### src/rtl/fetch_pkg.sv
// Shared types and constants for the fetch stage and the control decoder.
package fetch_pkg;

  typedef enum logic [1:0] {
    START = 2'b00,
    FETCH = 2'b01,
    HOLD  = 2'b10,
    ERROR = 2'b11
  } fetchState_t;

  typedef enum logic [1:0] {
    ERR_NONE     = 2'b00,
    ERR_TIMEOUT  = 2'b01,
    ERR_MISALIGN = 2'b10
  } errCode_t;

  localparam logic [6:0] OP_RTYPE = 7'b0110011;
  localparam logic [6:0] OP_LD    = 7'b0000011;
  localparam logic [6:0] OP_SD    = 7'b0100011;
  localparam logic [6:0] OP_BEQ   = 7'b1100011;

  // Instructions are 32-bit, so a fetch address must have its two low bits clear.
  function automatic logic isWordAligned(input logic [1:0] lowBits);
    return (lowBits == 2'b00);
  endfunction

endpackage

### src/rtl/fetch_timeout_counter.sv
// Counts cycles spent waiting for an instruction-memory ack.
// expired_o flags the enabled cycle that brings the count up to LIMIT.
module fetch_timeout_counter #(
  parameter int LIMIT = 16
) (
  input  logic clk_i,
  input  logic reset_i,
  input  logic clear_i,
  input  logic enable_i,
  output logic expired_o
);

  localparam int W = $clog2(LIMIT + 1);

  logic [W-1:0] count_q;
  logic [W-1:0] count_d;

  // Next count: clear wins, otherwise count up and saturate at LIMIT.
  always_comb begin
    count_d = count_q;
    if (clear_i) begin
      count_d = '0;
    end else if (enable_i && (count_q != W'(LIMIT))) begin
      count_d = count_q + W'(1);
    end
  end

  // Count register with synchronous reset.
  always_ff @(posedge clk_i) begin
    if (reset_i) begin
      count_q <= '0;
    end else begin
      count_q <= count_d;
    end
  end

  assign expired_o = enable_i && (count_q == W'(LIMIT - 1));

endmodule

### src/rtl/instruction_fetch_unit.sv
// RV64 fetch stage: owns the PC, fetches one 32-bit word at a time over a
// req/ack handshake, holds it for decode and advances on consumption.
module instruction_fetch_unit
  import fetch_pkg::*;
#(
  parameter int              XLEN        = 64,
  parameter logic [XLEN-1:0] RESET_PC    = '0,
  parameter int              ACK_TIMEOUT = 16
) (
  input  logic            clkInput,
  input  logic            resetInput,
  output logic            imemReqOutput,
  output logic [XLEN-1:0] imemAddrOutput,
  input  logic            imemAckInput,
  input  logic [31:0]     imemDataInput,
  input  logic            stallInput,
  input  logic            branchTakenInput,
  input  logic [XLEN-1:0] branchTargetInput,
  output logic            instrValidOutput,
  output logic [31:0]     instrOutput,
  output logic [6:0]      opcodeOutput,
  output logic [XLEN-1:0] pcOutput,
  output logic            errorOutput,
  output logic [1:0]      errorCodeOutput
);

  fetchState_t     state_q, state_d;
  logic [XLEN-1:0] pc_q, pc_d;
  logic [31:0]     instr_q, instr_d;
  errCode_t        errCode_q, errCode_d;

  logic            inFetch;
  logic            ackExpired;
  logic [XLEN-1:0] candidatePc;

  assign inFetch     = (state_q == FETCH);
  assign candidatePc = branchTakenInput ? branchTargetInput : (pc_q + XLEN'(4));

  fetch_timeout_counter #(
    .LIMIT(ACK_TIMEOUT)
  ) u_timeout (
    .clk_i    (clkInput),
    .reset_i  (resetInput),
    .clear_i  (inFetch && imemAckInput),
    .enable_i (inFetch && !imemAckInput),
    .expired_o(ackExpired)
  );

  // Next-state logic: handshake with memory, then wait for decode to consume.
  always_comb begin
    state_d   = state_q;
    pc_d      = pc_q;
    instr_d   = instr_q;
    errCode_d = errCode_q;
    case (state_q)
      START: begin
        state_d = FETCH;
      end
      FETCH: begin
        if (imemAckInput) begin
          instr_d = imemDataInput;
          state_d = HOLD;
        end else if (ackExpired) begin
          errCode_d = ERR_TIMEOUT;
          state_d   = ERROR;
        end
      end
      HOLD: begin
        if (!stallInput) begin
          if (!isWordAligned(candidatePc[1:0])) begin
            errCode_d = ERR_MISALIGN;
            state_d   = ERROR;
          end else begin
            pc_d    = candidatePc;
            state_d = FETCH;
          end
        end
      end
      ERROR: begin
        state_d = ERROR;
      end
      default: begin
        state_d = START;
      end
    endcase
  end

  // State, PC, instruction and error registers with synchronous reset.
  always_ff @(posedge clkInput) begin
    if (resetInput) begin
      state_q   <= START;
      pc_q      <= RESET_PC;
      instr_q   <= '0;
      errCode_q <= ERR_NONE;
    end else begin
      state_q   <= state_d;
      pc_q      <= pc_d;
      instr_q   <= instr_d;
      errCode_q <= errCode_d;
    end
  end

  assign imemReqOutput    = inFetch;
  assign imemAddrOutput   = pc_q;
  assign instrValidOutput = (state_q == HOLD);
  assign instrOutput      = instr_q;
  assign opcodeOutput     = instr_q[6:0];
  assign pcOutput         = pc_q;
  assign errorOutput      = (state_q == ERROR);
  assign errorCodeOutput  = errCode_q;

endmodule

### config.mk
export PLATFORM = asap7
export DESIGN_NAME = instruction_fetch_unit
export DESIGN_NICKNAME = d
export VERILOG_FILES = /design/src/rtl/fetch_pkg.sv /design/src/rtl/fetch_timeout_counter.sv /design/src/rtl/instruction_fetch_unit.sv
export SDC_FILE = /design/constraint.sdc
export NUM_CORES = 1
export LEC_CHECK = 0
export ABC_AREA = 1
export BUFFER_PORTS_ARGS = -buffer_cell BUFx4_ASAP7_75t_R
export CAP_MARGIN = 20
export CORE_MARGIN = 1.5
export CORE_UTILIZATION = 49
export CORNER = WC
export DETAILED_ROUTE_END_ITERATION = 6
export GPL_TIMING_DRIVEN = 0
export PLACE_DENSITY = 0.76
export SYNTH_ARGS = -nofsm -noshare
export SYNTH_HDL_FRONTEND = slang
export SYNTH_SLANG_ARGS = --single-unit
### constraint.sdc
# times in ps, capacitances in fF
create_clock -name clkInput -period 560 [get_ports clkInput]
set_clock_uncertainty 5 [all_clocks]
set_input_delay 0 -clock clkInput [delete_from_list [all_inputs] [get_ports clkInput]]
set_output_delay 0 -clock clkInput [all_outputs]
set_load 5 [all_outputs]
# Yosys cells after proc, flatten, opt, wreduce, memory -nomap -nowiden
# Cells that the tools add are included.
# totals
reg_bits	105
latchBits	0
ram_bits	0
romBits	0
in_bits	101
output_inout_bits	172
wordCells	42
mem_count	0
# op_classes
addsub	2
n_mul	0
n_div	0
order_cmp	0
eq_ne	10
n_shift	0
mux	11
n_bitwise	1
reduce_logical	13
# ops
op	n
64-bit by 3-bit adder with 64-bit output (second input constant)	1
64-bit two-way mux	1
2-bit two-way mux	8
2-bit case mux with 4 select lines	1
2-bit inequality test (second input constant)	3
5-bit by 1-bit adder with 5-bit output (second input constant)	1
5-bit by 4-bit equality test with 1-bit output (second input constant)	1
5-bit inequality test (second input constant)	1
5-bit AND reduction	1
2-bit equality test (second input constant)	2
1-bit logical AND	4
2-bit logical NOT	2
2-bit case mux with 2 select lines	1
2-bit AND reduction	2
3-bit by 2-bit inequality test with 1-bit output (second input constant)	1
3-bit AND reduction	1
2-bit by 1-bit equality test with 1-bit output (second input constant)	1
2-bit by 1-bit inequality test with 1-bit output (second input constant)	1
2-bit nonzero test	1
2-bit OR reduction	1
1-bit logical NOT	1
1-bit NOT	1

# Depth between registers and ports, before layout
# Gate-level depths: netlist of run 1.
# logic_depth
depth_word	6
mapped_depth	10
ltp_nobuf	10

# Modules after synthesis
# Synthesis of run 1 repeated with hierarchy kept, for this count alone.
# hier_totals
cells_unflattened	1113
area_unflattened_um2	119.935
# by_module_without_submodules
mod	instances	cells_each	area_each_um2	seq_area_each_um2
instruction_fetch_unit	1	1076	115.546	29.160
fetch_timeout_counter	1	37	4.389	1.458

# Worst setup path before layout of run 1
# No wires, ideal clock.
# synth_path
kind	flip-flop to flip-flop
start	register pc_q[4] (netlist: imemAddrOutput[4])
end	register pc_q[29] (netlist: imemAddrOutput[29])
setup_time_ps	29.9
t_arrival_ps	402.0
required_ps	525.1
setup_slack_ps	123.1
path_stages_with_launch	9
path_buffers	0
period_less_slack_ps	436.9
path_cell_list	DFFHQNx1 -> INVx2 -> NAND2x1 -> NOR2x2 -> NAND2x1 -> NOR2x1 -> XOR2x2 -> AO21x1 -> AOI21x1
# synth_via
elab_chain_len	2
# synth_rtl
item	line	rtl
from (decl)	instruction_fetch_unit.sv:28	logic [XLEN-1:0] pc_q, pc_d;
from (signal assigned)	instruction_fetch_unit.sv:97	pc_q <= pc_d;
64-bit by 3-bit adder with 64-bit output	instruction_fetch_unit.sv:37	assign candidatePc = branchTakenInput ? branchTargetInput : (pc_q + XLEN'(4));
64-bit two-way mux	instruction_fetch_unit.sv:37	
# Every way passes these cells.
# A chain may end at the register's enable or synchronous reset.

# Worst setup path in the final report of run 1
# layout_path
start	register pc_q[3] (netlist: imemAddrOutput[3])
end	register pc_q[62] (netlist: imemAddrOutput[62])
# Same word-level chain as after synthesis.

==> impl_metrics.csv, run 1 <==
group,metric,value,unit
clocking,h-tree-depth,3,
placement,dpl.hpwl,2.823,mm
sta,setup_ws,41.30,ps
sta,fin_crit_sh,92.63,%
clocking,ctsHoldBuffers,240,
clocking,clockBufferDepth,2,
sta,setup_viol,0,
floorplan,dieArea,341.6,um^2
floorplan,ios,273,
hold_path,min_path_type,"input pin to flip-flop",
sta,hold_viol,0,
synth,synthCells,1089,
sta,rsz0062_at_grt,"no",
route,totalWireLength,3.681,mm
setup_path,critical_path_class,"flip-flop to flip-flop",
route,drt_first_pass_iters,3,
setup_path,critPathLaunchType,"flip-flop",
setup_path,endpoint_kind,"flip-flop",
power_and_ir_drop,p_int,0.2854,mW
setup_path,cp.required,636,ps
floorplan,core,233.5,um^2
clocking,cts_setup_buffers,0,
synth,async_reset_ff_share,0,%
synth,synth_area_leaders,"DFFHQNx1 26%, NAND2x1 14%, NOR2x1 12%",
clocking,clock_latency,108,ps
run,maxCapViolCount,0,
route,drtIter0Drc,114,
power_and_ir_drop,ir_drop,1.500,mV
grt,grt_util_all_layers,12.77,%
grt,grt_overflow,0,
synth,synthesis.nets,1190,
clocking,cts_tree,"done",
cells_and_area,drive_gt1_share,50.68,%
sta,final.setup.tns,0,ps
sta,worst_pin_slew,128.6,ps
synth,synth_seq_cells,105,
synth,ys_warn_count,1,
synth,synth_top_cell_by_area,"DFFHQNx1",
clocking,numCtsBuffers,9,
synth,synth_cell_types,26,
cells_and_area,area_growth,44.02,%
power_and_ir_drop,swShare,33.07,%
power_and_ir_drop,leakagePower,2609,nW
cells_and_area,nets,1716,
power_and_ir_drop,p_sw,0.1423,mW
synth,avgSynthCellArea,0.1079,um^2
power_and_ir_drop,total_power,0.4302,mW
synth,ys.flop_type,"DFFHQNx1",
synth,syn_area,117.5,um^2
cells_and_area,fin_util,72.45,%
status,status,"completed",
route,wire_per_inst,2.125,um
power_and_ir_drop,p_clk_share,25.8,%
synth,post-synth-top-area-fraction,26.06,%
floorplan,die_y,18.48,um
clocking,cts_resized,0,
sta,clock.fmax,1928,MHz
sta,max_slew_margin,59.82,%
sta,slew_viol_final,0,
placement,place_ws,64.17,ps
setup_path,crit_arrival,594,ps
grt,grt_pass1_vias,10730,
cells_and_area,antennaDiodeCount,0,
synth,synth-seq-area-share,26.06,%
clocking,cts.sink_count,105,
floorplan,row_count,56,
placement,gp_congestion,0.6191,
sta,period_minus_slack,518.7,ps
setup_path,cp_max_fo,8,
placement,io_buffers,272,
grt,grt_max_degree,23,
power_and_ir_drop,pwr-share-comb,30.3,%
power_and_ir_drop,p_seq_share,43.9,%
route,routed_via_density,6.505,
floorplan,fp.dieW,18.48,um
power_and_ir_drop,powerDensity,2543,nW/um^2
route,post-route-drc-count,0,
route,ant_nets,0,
clocking,path_clk_slew,60,ps
grt,grt_pass1_wl,5.589,mm
clocking,cts_root_buffer,"BUFx4",
floorplan,start_util,50.31,%
route,vias,11270,
final timing paths:
path | from | endpoint | slack (ps) | depth (start not counted)
max | imemAddrOutput[3] | imemAddrOutput[62] | 41 | 10
min | branchTargetInput[27] | imemAddrOutput[27] | 2 | 6
max reg2reg | imemAddrOutput[3] | imemAddrOutput[62] | 41 | 10
min reg2reg | errorCodeOutput[0] | errorCodeOutput[0] | 73 | 1
cells in the final DEF, fill, tap and decap left out, types with 2 or more instances in the layout:
cell type	instances
NAND2x1	188
NOR2x1	163
NAND2x2	7
BUFx2	351
DFFHQNx1	105
AOI21x1	88
OAI21x1	58
BUFx3	3
OR3x1	10
AND2x2	41
AO22x1	2
BUFx4	282
AO21x1	39
XOR2x2	11
OA21x2	107
OR2x2	3
CKINVDCx9p33	2
NOR2x2	4
AOI211x1	3
INVx1	131
AOI221x1	2
INVx2	2
AND3x1	9
state kept, by name, indices dropped and copies added (netlist names):
name	flops
errorCodeOutput	2
imemAddrOutput	64
instrOutput	32
state_q	2
u_timeout.count_q	5
logic make-up after synthesis:
group / count (synthesis) / synth area share [%]
and+or+nand+nor: 426 / 32.28
AOI/OAI and AO/OA: 300 / 27.81
buffers and inverters: 247 / 12.34
DFF: 105 / 26.06
xor gates and xnor gates: 11 / 1.502
final cells by class:
class / instances / area [um^2]
Buffer: 114 / 8.646
Clock buffer: 9 / 0.9185
Clock inverter: 7 / 2.056
Fill cell: 1265 / 64.33
Inverter: 133 / 5.847
Multi-Input combinational cell: 737 / 72.36
Sequential cell: 105 / 30.62
Tap cell: 112 / 3.266
Timing Repair Buffer: 515 / 45.48
synthesized netlist by cell type, types with 9 or more instances:
cell / instances
AND2x2: 41
AND3x1: 9
AO21x1: 39
AOI21x1: 88
BUFx2: 108
DFFHQNx1: 105
INVx1: 131
NAND2x1: 188
NOR2x1: 163
OA21x2: 107
OAI21x1: 58
OR3x1: 10
XOR2x2: 11
critical path, cell delays in order (launching register included):
cell	delay (ps)
DFFHQNx1	113
NOR2x2	40
NAND2x2	42
NOR2x1	38
NAND2x2	56
NOR2x2	54
NAND2x1	54
INVx1	26
OAI21x1	24
NAND2x1	17
AOI21x1	17
stage by stage:
| step | instance area (um^2) | hold slack, ps | std cells |
|---|---|---|---|
| 6_report | 169.2 | 2.315 | 1732 |
| 5_1_grt | 169.2 | 0.2315 | 1732 |
| 4_1_cts | 169.0 | 0.2632 | 1729 |
| 3_5_place_dp | 148.5 | 47.17 | 1473 |
| 3_3_place_gp | 148.5 | 46.34 | 1473 |
| 2_1_floorplan | 117.5 | 8.223 | 1089 |
power by group through the flow:
stage	Clock (mW)	Combinational [mW]	Sequential (mW)
global placement	0	0.105	0.196
detailed placement	0	0.106	0.196
global route	0.116	0.135	0.189
CTS	0.111	0.129	0.189
floorplan	0	0.0664	0.196
finish	0.111	0.130	0.189
metal layers:
layer	vias to the layer above	track usage (%)	wire length (um)
M1	4406	-	-
M2	5914	26.60	1259
M3	755	27.92	1867
M4	192	3.775	390
M5	0	3.302	162
M6	0	0	0
M7	-	0	0
Note: power is estimated with default switching activity, not from simulation.
==> run 2: changes to the inputs <==
--- a/config.mk
+++ b/config.mk
@@ -5,7 +5,6 @@
 export SDC_FILE = /design/constraint.sdc
 export NUM_CORES = 1
 export LEC_CHECK = 0
-export ABC_AREA = 1
 export BUFFER_PORTS_ARGS = -buffer_cell BUFx4_ASAP7_75t_R
 export CAP_MARGIN = 20
 export CORE_MARGIN = 1.5
@@ -13,7 +12,7 @@
 export CORNER = WC
 export DETAILED_ROUTE_END_ITERATION = 6
 export GPL_TIMING_DRIVEN = 0
-export PLACE_DENSITY = 0.76
+export PLACE_DENSITY = 0.77
 export SYNTH_ARGS = -nofsm -noshare
 export SYNTH_HDL_FRONTEND = slang
 export SYNTH_SLANG_ARGS = --single-unit
==> run 2 against run 1 <==
- via count fell by 2.1%
- fmax decreased by 7.1%
- combinational power shrank 19%
- non-clock buffer count up 43
- sequential power hardly changed
- final cell count down 11%
- total power is 10% lower
- critical endpoint is now imemAddrOutput[56]
- worst setup slack worse by 40 ps
- critical path type unchanged
- critical path depth is 2 lower
- die area fell by 10%
- largest power group unchanged
- flip-flop and latch count unchanged
- highest routed layer is now M6
==> impl_metrics.csv, run 2 <==
group,metric,value,unit
route,topRoutingLayerUsed,"M6",
grt,grt_pass1_wl,5.175,mm
sta,holdWs,2.289,ps
setup_path,crit_arrival,636,ps
floorplan,fp.dieW,17.49,um
cells_and_area,final_common_cell,"BUFx2",
synth,ys_top_cells_by_count,"186 x BUFx2, 128 x INVx1, 105 x DFFHQNx1",
cells_and_area,fin_util,72.97,%
synth,synth_comb_area_leader,"simple AND/OR/NAND/NOR gates",
synth,synth-xor-area-share,0.1558,%
placement,place_inst,1320,
power_and_ir_drop,p_sw,0.1173,mW
setup_path,endpoint_kind,"flip-flop",
synth,synth-seq-area-share,29.75,%
cells_and_area,nets,1536,
synth,syn_area,102.9,um^2
route,totalWireLength,3.559,mm
grt,grt_overflow,0,
floorplan,ios,273,
setup_path,cp.required,638,ps
synth,synth_seq_cells,105,
cells_and_area,fin_area,151.1,um^2
route,drt_first_pass_iters,4,
route,wire_per_inst,2.302,um
grt,grt_util_all_layers,13.39,%
clocking,cts_tree,"done",
grt,grt_pass1_vias,9661,
clocking,path_clk_slew,51,ps
floorplan,start_util,49.70,%
cells_and_area,final_cell_mix,"384 x BUFx2, 280 x BUFx4, 128 x INVx1",
power_and_ir_drop,pwr-share-comb,27.1,%
power_and_ir_drop,total_power,0.3864,mW
setup_path,crit_chain,"BUFx3 -> OR5x1 -> OR4x1 -> OR4x1 -> OR4x2 -> OAI21x1 -> AO32x1 -> BUFx2",
sta,fin_crit_sh,99.70,%
route,m2_length,1.171,mm
synth,synth-compound-area-share,24.56,%
power_and_ir_drop,ir_drop,1.393,mV
clocking,clock_latency,101,ps
cells_and_area,antennaDiodeCount,0,
synth,yosysMostFrequentCell,"BUFx2",
synth,avgSynthCellArea,0.1091,um^2
placement,dpl.hpwl,2.606,mm
floorplan,dieArea,306.0,um^2
setup_path,cp_max_fo,5,
cells_and_area,drive_gt1_share,56.88,%
cells_and_area,largest_reg_flops,64,
synth,synth_top_cell_by_area,"DFFHQNx1",
setup_path,cpMostUsedCell,"OR4x1",
power_and_ir_drop,leakagePower,2521,nW
synth,synthesis.nets,1044,
synth,ys.flop_type,"DFFHQNx1",
setup_path,slowest_stage,"DFFHQNx1",
setup_path,worst-path-buf-inv,2,
placement,gp_congestion,0.6090,
floorplan,core,207.1,um^2
synth,synth_cell_types,33,
status,status,"completed",
cells_and_area,final_cells,1546,
route,dr_wl_m4,530,um
placement,io_buffers,271,
power_and_ir_drop,p_seq_share,48.2,%
sta,clock.fmax,1791,MHz
sta,period_minus_slack,558.3,ps
route,vias,11030,
power_and_ir_drop,swShare,30.35,%
power_and_ir_drop,p_clk_share,24.7,%
synth,post-synth-top-area-fraction,29.75,%
power_and_ir_drop,powerDensity,2557,nW/um^2
setup_path,max_stage_delay,103,ps
sta,worst_pin_slew,112.2,ps
route,wl_m3,1.662,mm
setup_path,critical_path_class,"flip-flop to flip-flop",
clocking,numCtsBuffers,9,
floorplan,die_y,17.49,um
sta,slew_viol_final,0,
power_and_ir_drop,p_int,0.2666,mW
clocking,clockBufferDepth,2,
run,maxCapViolCount,0,
sta,hold_viol,0,
sta,max_slew_margin,64.94,%
floorplan,row_count,53,
route,post-route-drc-count,0,
cells_and_area,area_growth,46.82,%
clocking,cts.sink_count,105,
sta,setup_viol,0,
synth,ys_warn_count,1,
grt,grt_max_degree,19,
clocking,cts_root_buffer,"BUFx4",
synth,synth_simple_gate_area_share,26.38,%
synth,async_reset_ff_share,0,%
synth,synth_area_leaders,"DFFHQNx1 30%, BUFx2 13%, AO21x1 6.2%",
placement,placed_cell_area,133.7,um^2
setup_path,crit_family,"simple AND/OR/NAND/NOR gates",
route,routed_via_density,7.133,
hold_path,min_path_type,"input pin to flip-flop",
synth,synth_fa_ha_area_share,0,%
route,ant_nets,0,
clocking,h-tree-depth,3,
route,drtIter0Drc,266,
synth,synthCells,943,
setup_path,critPathLaunchType,"flip-flop",
## run 2: metrics by stage
step	setup WS (ps)	setup TNS (ps)
after floorplan	-1.246	-1.246
after global placement	-42.50	-284.3
after detailed placement	-38.96	-276.1
after CTS	0.1987	0
after global routing	-2.985	-3.066
final	1.668	0
## run 2: what timing repair did
item,in CTS,in global routing
gates resized for setup,12,5
endpoints found under the hold margin,87,19
endpoints found under the setup margin,14,17
gates cloned,0,0
hold buffers,120,19
setup buffers,37,37
pin swaps,16,24
## run 2: layout make-up
cell class | count | area [um^2]
multi-input cells | 519 | 52.71
fillers | 1140 | 55.99
well taps | 106 | 3.091
clock inverters | 6 | 0.6415
clock buffers | 10 | 0.9914
plain buffers | 188 | 14.03
inverters | 128 | 5.599
flip-flops and latches | 105 | 30.63
repair buffers | 484 | 43.42
## run 2: worst paths after layout
path                        end  slack [ps]             startpoint  cells after the start
max          imemAddrOutput[56]           2     imemAddrOutput[20]                      8
min reg2reg   imemAddrOutput[1]          94      imemAddrOutput[1]                      2
max reg2reg  imemAddrOutput[56]           2     imemAddrOutput[20]                      8
min          imemAddrOutput[49]           2  branchTargetInput[49]                      5
## run 2: worst reg2reg max path, delay by kind of cell, from the launching register on
family          cells  stage delay, ps
flops               1             103
compound gates      2              62
buf+inv             2              71
simple gates        4             299
## run 2: kinds of logic after synthesis
| group | count (synthesis) |
|---|---|
| buf+inv | 319 |
| compound gates | 234 |
| simple gates | 284 |
| xor+xnor | 1 |
| flops | 105 |
## run 2: power by group through the flow
stage	clock network, mW	registers (mW)	logic, mW
2_1_floorplan	0	0.194	0.0535
4_1_cts	0.0962	0.186	0.102
6_report	0.0955	0.186	0.105
3_3_place_gp	0	0.194	0.0884
3_5_place_dp	0	0.194	0.0888
5_1_grt	0.0994	0.187	0.108
## run 2: routing by layer
metal,GRT usage [%],vias to the layer above
M1,-,4149
M2,30.24,5530
M3,26.61,1110
M4,4.556,234
M5,3.746,4
M6,0,0
M7,0,-
